### src/rtl/piso_serializer_pkg.sv
// Shared definitions for the serial link: FSM encodings and default word size,
// so the serializer and the downstream deserializer agree on framing.
package piso_serializer_pkg;

  typedef logic [0:0] state_t;

  localparam state_t ST_IDLE  = 1'b0;
  localparam state_t ST_SHIFT = 1'b1;

  localparam int DEFAULT_WIDTH = 8;

endpackage

### src/rtl/piso_serializer.sv
// Parallel-in serial-out stage: takes a word over valid/ready and emits one bit
// per advancing clock, with stall, frame_last marker and zero-gap reload.
//
// state    | meaning
// ---------+--------------------------------------------------------------
// ST_IDLE  | no word held; load_ready=1, serial_valid=0
// ST_SHIFT | word held; bit selected by count is on serial_out
module piso_serializer
  import piso_serializer_pkg::*;
#(
  parameter int WIDTH     = DEFAULT_WIDTH,
  parameter bit MSB_FIRST = 1'b1
) (
  input  logic             clk,
  input  logic             clr,
  input  logic [WIDTH-1:0] load_data,
  input  logic             load_valid,
  output logic             load_ready,
  input  logic             shift_en,
  output logic             serial_out,
  output logic             serial_valid,
  output logic             frame_last
);

  localparam int CW = $clog2(WIDTH);
  localparam logic [CW-1:0] LAST_CNT = CW'(WIDTH - 1);

  state_t           state;
  logic [WIDTH-1:0] data_reg;
  logic [CW-1:0]    count;
  logic [CW-1:0]    bit_idx;
  logic             is_last;

  assign is_last      = (state == ST_SHIFT) && (count == LAST_CNT);
  assign frame_last   = is_last;
  assign serial_valid = (state == ST_SHIFT);
  assign load_ready   = (state == ST_IDLE) || (is_last && shift_en);

  // The word is held unshifted; the counter selects which bit is presented.
  assign bit_idx    = MSB_FIRST ? (LAST_CNT - count) : count;
  assign serial_out = (state == ST_SHIFT) ? data_reg[bit_idx] : 1'b0;

  always_ff @(posedge clk or posedge clr) begin
    if (clr) begin
      state    <= ST_IDLE;
      data_reg <= '0;
      count    <= '0;
    end else begin
      case (state)
        ST_IDLE: begin
          if (load_valid) begin
            state    <= ST_SHIFT;
            data_reg <= load_data;
            count    <= '0;
          end
        end
        ST_SHIFT: begin
          if (shift_en) begin
            if (count == LAST_CNT) begin
              // Reload on the last consumed bit keeps back-to-back words gapless.
              if (load_valid) begin
                data_reg <= load_data;
                count    <= '0;
              end else begin
                state <= ST_IDLE;
              end
            end else begin
              count <= count + CW'(1);
            end
          end
        end
        default: begin
          state <= ST_IDLE;
        end
      endcase
    end
  end

endmodule
### config.mk
export PLATFORM = asap7
export DESIGN_NAME = piso_serializer
export DESIGN_NICKNAME = d
export VERILOG_FILES = /design/src/rtl/piso_serializer_pkg.sv /design/src/rtl/piso_serializer.sv
export SDC_FILE = /design/constraint.sdc
export NUM_CORES = 1
export LEC_CHECK = 0
export ABC_AREA = 1
export BUFFER_PORTS_ARGS = -buffer_cell BUFx4_ASAP7_75t_R
export CORE_ASPECT_RATIO = 1.2
export CORE_MARGIN = 1.2
export CORE_UTILIZATION = 59
export CORNER = TC
export CTS_CLUSTER_DIAMETER = 25
export DETAILED_ROUTE_END_ITERATION = 10
export HOLD_SLACK_MARGIN = 15.0
export PLACE_DENSITY = 0.85
export SLEW_MARGIN = 30
export SYNTH_ARGS = -nofsm -noshare
export SYNTH_HDL_FRONTEND = slang
export SYNTH_SLANG_ARGS = --single-unit
### constraint.sdc
# times in ps, capacitances in fF
create_clock -name clk -period 510 [get_ports clk]
set_input_delay 102 -clock clk [delete_from_list [all_inputs] [get_ports clk]]
set_output_delay 102 -clock clk [all_outputs]
set_load 2 [all_outputs]
==> flow_summary.json, run 1 <==
{
  "synth_top_flop_cell": "DFFASRHQNx1_ASAP7_75t_R",
  "asyncSetResetFlopFracSynth_pct": 100.0,
  "ant_nets": 0,
  "core_um2": 18.09,
  "tightestPinTransition_ps": 122.8,
  "via_count_normalized_by_instance_count": 5.027,
  "initial_core_utilization_pct": 63.09,
  "ys_types": 17,
  "netlist.area_leader.share_pct": 39.85,
  "crit_required_ps": 408,
  "grt_first_pass_wirelength_um": 319,
  "m2_length_um": 60,
  "ff2ff_path_depth": 5,
  "cts_buffers": 3,
  "share_of_cells_above_drive_strength_1_pct": 27.59,
  "crit-reg2reg-launch": "count[0]$_DFFE_PP0P_",
  "finalWirelength_um": 169,
  "final_nets": 129,
  "end_kind": "output port",
  "cts.repair.resized": 0,
  "n_antenna_cell": 0,
  "fp-row-count": 17,
  "peakVddDrop_mv": 3.614,
  "setup.reg_to_reg.worst_slack_ps": 234,
  "io_pins": 16,
  "tns_ps": 0,
  "worstSetupPathType": "flop to output port",
  "crit_start": "count[0]$_DFFE_PP0P_",
  "largest_reg_flops": 8,
  "dr_wl_m3_um": 86,
  "grt_pass1_vias": 776,
  "place.detailed.instances": 146,
  "postSynthCellCount": 88,
  "remaining_drc_errors": 0,
  "drtIter0Drc": 11,
  "post_drt_wl_per_cell_um": 1.127,
  "crit_arrival_ps": 294,
  "slew_headroom_pct": 61.62,
  "grt.overflow.total": 0,
  "clockBufferDepth": 2,
  "fin_skew_ps": 2.929,
  "yosys_register_bits": 12,
  "cts.repair_timing.setup_buffer_count": 0,
  "die_w_um": 6.415,
  "floorplan.die.height_um": 7.218,
  "hpwl_um": 149.6,
  "unrepaired_setup_endpoints_after_global_routing": "false",
  "leakage_nw": 9.183,
  "synth.area.top_cells": "DFFASRHQNx1_ASAP7_75t_R, OAI21x1_ASAP7_75t_R, INVx1_ASAP7_75t_R, NOR2x2_ASAP7_75t_R, AOI21x1_ASAP7_75t_R",
  "hold_class": "flop to flop",
  "synthesized_area_divided_by_synthesized_cell_count_um2": 0.1297,
  "final_period_minus_worst_setup_slack_ps": 395.7,
  "totalPowerFinal_mw": 0.1733,
  "preCtsSetupSlack_ps": 163.4,
  "root_buffer": "BUFx2_ASAP7_75t_R",
  "final_min_period_over_clock_period_pct": 77.59,
  "dr.pass1.iters": 2,
  "cts_tree": "done",
  "dr_total_vias": 754,
  "design.die.area_um2": 46.30,
  "syn2layout_area_growth_pct": 27.20,
  "grt_start_max_net_pins": 13,
  "synth-warning-count": 1,
  "worstReg2RegEnd": "data_reg[3]$_DFFE_PP0P_",
  "cap_violations": 0,
  "fmax_ghz": 2.527,
  "synth.yosys.seq_area_share_pct": 39.85,
  "port-buffer-count": 15,
  "clkLatencyLatePin_ps": 41,
  "synth_top_area_cell": "DFFASRHQNx1_ASAP7_75t_R",
  "final-max-slew-violation-count": 0,
  "critPathLaunchType": "flop",
  "utilization_pct": 80.26,
  "hold_viol": 0,
  "wl_m4_um": 13,
  "clkSlewWorstSetupHoldPaths_ps": 23,
  "cts_hold_buffers": 0,
  "final-setup-viol-count": 0,
  "run_status": "complete, no violations",
  "cellPowerDensity_mw_per_mm2": 11930,
  "setup.worst_path.end": "load_ready",
  "groute.usage.overall_pct": 5.394,
  "mappedNetlistArea_um2": 11.42,
  "numClockSinks": 12,
  "ys_top_cells_by_count": "INVx1_ASAP7_75t_R, OAI21x1_ASAP7_75t_R, DFFASRHQNx1_ASAP7_75t_R",
  "critical_path_maximum_fanout": 11,
  "worst_slack_ps": 114.3,
  "final_cell_count_no_fill": 150,
  "h-tree-depth": 1,
  "gp_routability_congestion": 0.4742
}
==> layout by cell type (no fill, tap or decap), drive strengths merged, types with 2 or more instances in the layout <==
| cell type | Yosys | final |
|---|---|---|
| AND2 | 3 | 3 |
| AO21 | 2 | 2 |
| AOI21 | 5 | 5 |
| BUF | 2 | 19 |
| DFFASRHQN | 12 | 12 |
| INV | 25 | 25 |
| NAND2 | 2 | 2 |
| NOR2 | 10 | 10 |
| OAI21 | 22 | 22 |
| TIEHI | 1 | 12 |
==> layer usage <==
layer	track usage (%)	part of all wire (%)	up-vias
M1	-	-	313
M5	2.744	5.3	0
M4	1.984	7.7	12
M7	0	0	-
M3	10.85	51	33
M2	10.88	36	396
M6	0	0	0
==> critical path, cell delays in order, from the launching register on <==
cell	delay, ps
DFFASRHQNx1_ASAP7_75t_R	101
NOR2x2_ASAP7_75t_R	26
AOI21x1_ASAP7_75t_R	62
NOR2x2_ASAP7_75t_R	25
BUFx4_ASAP7_75t_R	34
==> report_power, final <==
group / internal [mW] / switching (mW)
registers: 0.0448 / 0.0125
clock network: 0.0125 / 0.00923
logic: 0.0377 / 0.0565
total: 0.0951 / 0.0782
==> cells by family (layout without fill, tap and decap cells) <==
group / after synthesis / count (layout) / synth area share [%]
flip-flops: 12 / 12 / 39.85
buffers and inverters: 27 / 44 / 12.52
AND/OR/NAND/NOR: 17 / 17 / 15.71
AO/OA/AOI/OAI: 31 / 31 / 31.55
other: 1 / 12 / 0.3831
==> final cells by class <==
type | count | area, um2
clock buffers | 4 | 0.3937
repair buffers | 15 | 1.531
fillers | 91 | 3.572
multi-input cells | 48 | 5.395
well taps | 34 | 0.9914
inverters | 25 | 1.137
tie cells | 12 | 0.5249
flip-flops and latches | 12 | 4.549
==> stage by stage <==
stage,hold WS [ps],instance area [um2]
detailed placement,68.16,14.13
global route,70.02,14.52
global placement,67.38,14.13
finish,66.46,14.52
CTS,67.07,14.52
floorplan,64.83,11.90
==> how the worst min path moves through the flow <==
stage | from | end | slack [ps] | cells after the start
after global placement | data_reg[6]$_DFFE_PP0P_ | data_reg[6]$_DFFE_PP0P_ | 67 | 3
after CTS | data_reg[6]$_DFFE_PP0P_ | data_reg[6]$_DFFE_PP0P_ | 67 | 3
after global routing | data_reg[2]$_DFFE_PP0P_ | data_reg[2]$_DFFE_PP0P_ | 70 | 3
after floorplan | data_reg[2]$_DFFE_PP0P_ | data_reg[2]$_DFFE_PP0P_ | 65 | 3
after detailed placement | data_reg[6]$_DFFE_PP0P_ | data_reg[6]$_DFFE_PP0P_ | 68 | 3
final | data_reg[2]$_DFFE_PP0P_ | data_reg[2]$_DFFE_PP0P_ | 66 | 3
Note: power is estimated with default switching activity, not from simulation.
==> inputs of run 2 (changes only) <==
--- a/config.mk
+++ b/config.mk
@@ -5,16 +5,16 @@
 export SDC_FILE = /design/constraint.sdc
 export NUM_CORES = 1
 export LEC_CHECK = 0
-export ABC_AREA = 1
+export ABC_AREA = 0
 export BUFFER_PORTS_ARGS = -buffer_cell BUFx4_ASAP7_75t_R
 export CORE_ASPECT_RATIO = 1.2
 export CORE_MARGIN = 1.2
-export CORE_UTILIZATION = 59
+export CORE_UTILIZATION = 53
 export CORNER = TC
 export CTS_CLUSTER_DIAMETER = 25
 export DETAILED_ROUTE_END_ITERATION = 10
 export HOLD_SLACK_MARGIN = 15.0
-export PLACE_DENSITY = 0.85
+export PLACE_DENSITY = 0.78
 export SLEW_MARGIN = 30
 export SYNTH_ARGS = -nofsm -noshare
 export SYNTH_HDL_FRONTEND = slang
==> constraint.sdc (replaced) <==
# times in ps, capacitances in fF
create_clock -name clk -period 375 [get_ports clk]
set_input_delay 75 -clock clk [delete_from_list [all_inputs] [get_ports clk]]
set_output_delay 75 -clock clk [all_outputs]
set_load 2 [all_outputs]
==> flow_summary.json, run 2 <==
{
  "mostFrequentLayoutCell": "INVx1_ASAP7_75t_R",
  "cap_violations": 0,
  "layout.cells.most_common_list": "INVx1_ASAP7_75t_R, BUFx4_ASAP7_75t_R, DFFASRHQNx1_ASAP7_75t_R, TIEHIx1_ASAP7_75t_R, AO21x1_ASAP7_75t_R",
  "nFillCells": 99,
  "synth-warning-count": 1,
  "finalWirelength_um": 165,
  "clkSlewWorstSetupHoldPaths_ps": 23,
  "cts_buffers": 3,
  "grt.overflow.total": 0,
  "tightestPinTransition_ps": 99.30,
  "largest_reg_flops": 8,
  "final_nets": 114,
  "cts_tree": "done",
  "critical_path_maximum_fanout": 11,
  "syn2layout_area_growth_pct": 27.70,
  "synth_top_flop_cell": "DFFASRHQNx1_ASAP7_75t_R",
  "preCtsSetupSlack_ps": 76.80,
  "worstSetupPathType": "flop to output port",
  "netlist.area_leader.share_pct": 44.32,
  "core_um2": 18.09,
  "h-tree-depth": 1,
  "synth_most_common_cell": "INVx1_ASAP7_75t_R",
  "leakage_nw": 8.654,
  "final_min_period_over_clock_period_pct": 92.51,
  "root_buffer": "BUFx2_ASAP7_75t_R",
  "tns_ps": 0,
  "fmax_ghz": 2.883,
  "peakVddDrop_mv": 4.613,
  "cts.repair.resized": 0,
  "drtIter0Drc": 11,
  "worst_slack_ps": 28.10,
  "final_cell_count_no_fill": 135,
  "grt_first_pass_wirelength_um": 300,
  "synth.area.top_cells": "DFFASRHQNx1_ASAP7_75t_R, AO21x1_ASAP7_75t_R, OA21x2_ASAP7_75t_R, INVx1_ASAP7_75t_R, NAND2x1_ASAP7_75t_R",
  "grt_start_max_net_pins": 13,
  "postSynthCellCount": 74,
  "unrepaired_setup_endpoints_after_global_routing": "false",
  "ys_types": 19,
  "totalPowerFinal_mw": 0.2349,
  "hold_class": "input pin to async pin",
  "synthesized_area_divided_by_synthesized_cell_count_um2": 0.1387,
  "finished_layout_cell_area_um2": 13.11,
  "hpwl_um": 126.6,
  "dr.pass1.iters": 2,
  "crit_required_ps": 300,
  "m2_length_um": 64,
  "ys_top_cells_by_count": "INVx1_ASAP7_75t_R, DFFASRHQNx1_ASAP7_75t_R, AO21x1_ASAP7_75t_R",
  "run_status": "complete, no violations",
  "dr_wl_m3_um": 78,
  "dpl_cell_area_um2": 12.71,
  "final-max-slew-violation-count": 0,
  "design.die.area_um2": 46.33,
  "port-buffer-count": 15,
  "synth_top_area_cell": "DFFASRHQNx1_ASAP7_75t_R",
  "die_w_um": 6.417,
  "utilization_pct": 72.44,
  "numClockSinks": 12,
  "remaining_drc_errors": 0,
  "setup.reg_to_reg.worst_slack_ps": 111,
  "groute.usage.overall_pct": 5.046,
  "holdWs_ps": 60.01,
  "yosys_register_bits": 12,
  "mappedNetlistArea_um2": 10.26,
  "wl_m4_um": 17,
  "crit_arrival_ps": 272,
  "n_antenna_cell": 0,
  "synth.yosys.seq_area_share_pct": 44.32,
  "share_of_cells_above_drive_strength_1_pct": 37.62,
  "floorplan.die.height_um": 7.220,
  "hold_viol": 0,
  "cellPowerDensity_mw_per_mm2": 17920,
  "dr_total_vias": 701,
  "clkLatencyLatePin_ps": 41,
  "end_kind": "output port",
  "clockBufferDepth": 2,
  "cts.repair_timing.setup_buffer_count": 0,
  "cts_hold_buffers": 0,
  "grt_pass1_vias": 675,
  "fin_skew_ps": 2.680,
  "slew_headroom_pct": 68.97,
  "ff2ff_path_depth": 4,
  "place.detailed.instances": 131,
  "io_pins": 16,
  "post_drt_wl_per_cell_um": 1.222,
  "critPathLaunchType": "flop",
  "asyncSetResetFlopFracSynth_pct": 100.0,
  "fp-row-count": 17,
  "final_period_minus_worst_setup_slack_ps": 346.9,
  "via_count_normalized_by_instance_count": 5.193,
  "final-setup-viol-count": 0,
  "initial_core_utilization_pct": 56.73,
  "gp_routability_congestion": 0.4733,
  "ant_nets": 0
}
## run 2: changes by cell type in the layout (fill, tap and decap cells not counted), moves of 2 or more
cell,change
INVx1_ASAP7_75t_R,-6
AOI21x1_ASAP7_75t_R,-5
AO21x1_ASAP7_75t_R,+9
OAI21x1_ASAP7_75t_R,-22
NOR2x1_ASAP7_75t_R,-6
INVx2_ASAP7_75t_R,-3
AND2x2_ASAP7_75t_R,-2
OA21x2_ASAP7_75t_R,+8
OR3x1_ASAP7_75t_R,+3
OA211x2_ASAP7_75t_R,+3
NOR2x2_ASAP7_75t_R,-3
NAND2x1_ASAP7_75t_R,+6
## run 2: area by class of cell
type                       count  area, um2  area share (%)
inverter                      16     0.6998           5.339
tie                           12     0.5249           4.004
timing repair buffer          15      1.531           11.68
sequential                    12      4.549           34.71
tap                           34     0.9914           7.564
clock buffer                   4     0.3937           3.003
multi-input combinational     42      4.418           33.70
## run 2: power by group
group	leakage (nW)	internal [mW]	total, mW	switching [mW]
Combinational	5.93	0.0715	0.121	0.0493
Clock	0.443	0.0171	0.0298	0.0127
Sequential	2.28	0.0659	0.0843	0.0184
## run 2: worst max-delay path, cell delays in order, from the launching register on
cell	delay [ps]
DFFASRHQNx1_ASAP7_75t_R	96
INVx1_ASAP7_75t_R	34
AO21x1_ASAP7_75t_R	29
NAND2x1_ASAP7_75t_R	10
AND4x2_ASAP7_75t_R	35
BUFx4_ASAP7_75t_R	26
## run 2: final timing paths
check / endpoint / start
max: serial_out / count[0]$_DFFE_PP0P_
min: data_reg[1]$_DFFE_PP0P_ / clr
max reg2reg: data_reg[4]$_DFFE_PP0P_ / count[0]$_DFFE_PP0P_
min reg2reg: data_reg[2]$_DFFE_PP0P_ / data_reg[2]$_DFFE_PP0P_
max in group asynchronous: data_reg[6]$_DFFE_PP0P_ / clr
min in group clk: data_reg[1]$_DFFE_PP0P_ / load_data[1]
## run 2: kinds of logic after synthesis
kind of cell	count (synthesis)	synth area share [%]
buffers and inverters	19	12.22
other	1	0.4261
and+or+nand+nor	14	12.93
DFF	12	44.32
xor gates and xnor gates	2	3.267
AOI/OAI and AO/OA	26	26.85
## run 2: metal layers
layer / track usage, % / part of all wire, % / vias up
M7: 0 / 0 / -
M6: 0 / 0 / 0
M5: 1.987 / 3.0 / 0
M4: 2.705 / 10 / 5
M3: 9.648 / 47 / 37
M2: 10.48 / 39 / 377
M1: - / - / 282
==> inputs of run 3 (changes only) <==
--- a/config.mk
+++ b/config.mk
@@ -7,14 +7,12 @@
 export LEC_CHECK = 0
 export ABC_AREA = 0
 export BUFFER_PORTS_ARGS = -buffer_cell BUFx4_ASAP7_75t_R
-export CORE_ASPECT_RATIO = 1.2
 export CORE_MARGIN = 1.2
-export CORE_UTILIZATION = 53
+export CORE_UTILIZATION = 57
 export CORNER = TC
 export CTS_CLUSTER_DIAMETER = 25
 export DETAILED_ROUTE_END_ITERATION = 10
-export HOLD_SLACK_MARGIN = 15.0
-export PLACE_DENSITY = 0.78
+export PLACE_DENSITY = 0.83
 export SLEW_MARGIN = 30
 export SYNTH_ARGS = -nofsm -noshare
 export SYNTH_HDL_FRONTEND = slang
==> constraint.sdc (replaced) <==
# times in ps, capacitances in fF
create_clock -name clk -period 410 [get_ports clk]
set_input_delay 82 -clock clk [delete_from_list [all_inputs] [get_ports clk]]
set_output_delay 82 -clock clk [all_outputs]
set_load 2 [all_outputs]
==> flow_summary.json, run 3 (synthesis gave the netlist of run 2 again) <==
{
  "layout.cells.most_common_list": "INVx1_ASAP7_75t_R, BUFx4_ASAP7_75t_R, DFFASRHQNx1_ASAP7_75t_R, TIEHIx1_ASAP7_75t_R, AO21x1_ASAP7_75t_R",
  "cts_hold_buffers": 0,
  "fmax_ghz": 2.806,
  "remaining_drc_errors": 0,
  "drtIter0Drc": 13,
  "slew_headroom_pct": 68.47,
  "final_min_period_over_clock_period_pct": 86.91,
  "finished_layout_cell_area_um2": 12.99,
  "dr_total_vias": 739,
  "share_of_cells_above_drive_strength_1_pct": 37.62,
  "finalWirelength_um": 176,
  "cts_buffers": 3,
  "clkSlewWorstSetupHoldPaths_ps": 23,
  "post_drt_wl_per_cell_um": 1.344,
  "peakVddDrop_mv": 5.025,
  "critical_path_maximum_fanout": 11,
  "worst_slack_ps": 53.68,
  "fin_skew_ps": 2.946,
  "crit_arrival_ps": 274,
  "setup.reg_to_reg.worst_slack_ps": 148,
  "cts.repair_timing.setup_buffer_count": 0,
  "critPathLaunchType": "flop",
  "grt_pass1_vias": 734,
  "final_nets": 114,
  "design.die.area_um2": 44.13,
  "h-tree-depth": 1,
  "final-setup-viol-count": 0,
  "holdWs_ps": 66.67,
  "end_kind": "output port",
  "final_period_minus_worst_setup_slack_ps": 356.3,
  "gp_routability_congestion": 0.4981,
  "fp-row-count": 15,
  "numClockSinks": 12,
  "initial_core_utilization_pct": 60.95,
  "core_um2": 16.84,
  "grt.overflow.total": 0,
  "ant_nets": 0,
  "clkLatencyLatePin_ps": 41,
  "tightestPinTransition_ps": 100.9,
  "dpl_cell_area_um2": 12.60,
  "io_pins": 16,
  "run_status": "complete, no violations",
  "cellPowerDensity_mw_per_mm2": 16590,
  "dr.pass1.iters": 2,
  "n_antenna_cell": 0,
  "cts_tree": "done",
  "mostFrequentLayoutCell": "INVx1_ASAP7_75t_R",
  "ff2ff_path_depth": 4,
  "hold_class": "input pin to async pin",
  "preCtsSetupSlack_ps": 102.7,
  "tns_ps": 0,
  "hpwl_um": 135.6,
  "grt_first_pass_wirelength_um": 304,
  "cts.repair.resized": 0,
  "grt_start_max_net_pins": 13,
  "crit-reg2reg-launch": "count[0]$_DFFE_PP0P_",
  "crit_required_ps": 328,
  "unrepaired_setup_endpoints_after_global_routing": "false",
  "clockBufferDepth": 2,
  "floorplan.die.height_um": 6.643,
  "die_w_um": 6.643,
  "via_count_normalized_by_instance_count": 5.641,
  "hold_viol": 0,
  "root_buffer": "BUFx2_ASAP7_75t_R",
  "leakage_nw": 8.654,
  "worstSetupPathType": "flop to output port",
  "cap_violations": 0,
  "port-buffer-count": 15,
  "largest_reg_flops": 8,
  "final-max-slew-violation-count": 0,
  "groute.usage.overall_pct": 5.573,
  "syn2layout_area_growth_pct": 26.57,
  "worstReg2RegEnd": "data_reg[3]$_DFFE_PP0P_"
}
==> run 3: cell counts in the layout (fill, tap and decap cells not counted) <==
Identical to the previous run, type by type.
==> run 3: how the worst max path moves through the flow <==
stage	start	to	slack, ps	depth (start not counted)
3_3_place_gp	count[0]$_DFFE_PP0P_	serial_out	107	5
4_1_cts	count[0]$_DFFE_PP0P_	serial_out	54	5
2_1_floorplan	count[1]$_DFFE_PP0P_	serial_out	146	4
5_1_grt	count[0]$_DFFE_PP0P_	serial_out	43	5
6_report	count[0]$_DFFE_PP0P_	serial_out	54	5
3_5_place_dp	count[0]$_DFFE_PP0P_	serial_out	103	5
==> run 3: power by group <==
group / switching [mW] / internal [mW] / leakage [nW] / total (mW)
combinational: 0.0455 / 0.0654 / 5.93 / 0.111
clock: 0.0115 / 0.0156 / 0.443 / 0.0271
sequential: 0.0172 / 0.0603 / 2.28 / 0.0775
==> run 3: layer usage <==
| metal | track usage [%] | share of wire (%) | wire length, um | vias up |
|---|---|---|---|---|
| M7 | 0 | 0 | 0 | - |
| M6 | 0 | 0 | 0 | 0 |
| M5 | 3.226 | 6.3 | 11 | 0 |
| M4 | 2.351 | 10 | 18 | 13 |
| M3 | 11.10 | 50 | 88 | 42 |
| M2 | 10.75 | 33 | 58 | 402 |
| M1 | - | - | - | 282 |
==> run 3: layout make-up <==
type	count	area (um2)
sequential	12	4.549
clock buffer	4	0.3937
tap	30	0.8748
timing repair buffer	15	1.531
tie	12	0.5249
inverter	16	0.6998
multi-input combinational	42	4.418
fill	91	3.849
==> run 3: critical path, stage by stage (launching register included) <==
cell                     delay [ps]
DFFASRHQNx1_ASAP7_75t_R          96
INVx1_ASAP7_75t_R                34
AO21x1_ASAP7_75t_R               30
NAND2x1_ASAP7_75t_R              11
AND4x2_ASAP7_75t_R               35
BUFx4_ASAP7_75t_R                26
==> run 3: metrics by stage <==
step                utilization (%)  power (mW)  cells
floorplan                         -      0.1774     85
global placement              74.81      0.1884    127
detailed placement            74.81      0.1895    127
CTS                           77.14      0.2162    131
global route                  77.14      0.2244    131
finish                        77.14      0.2155    131
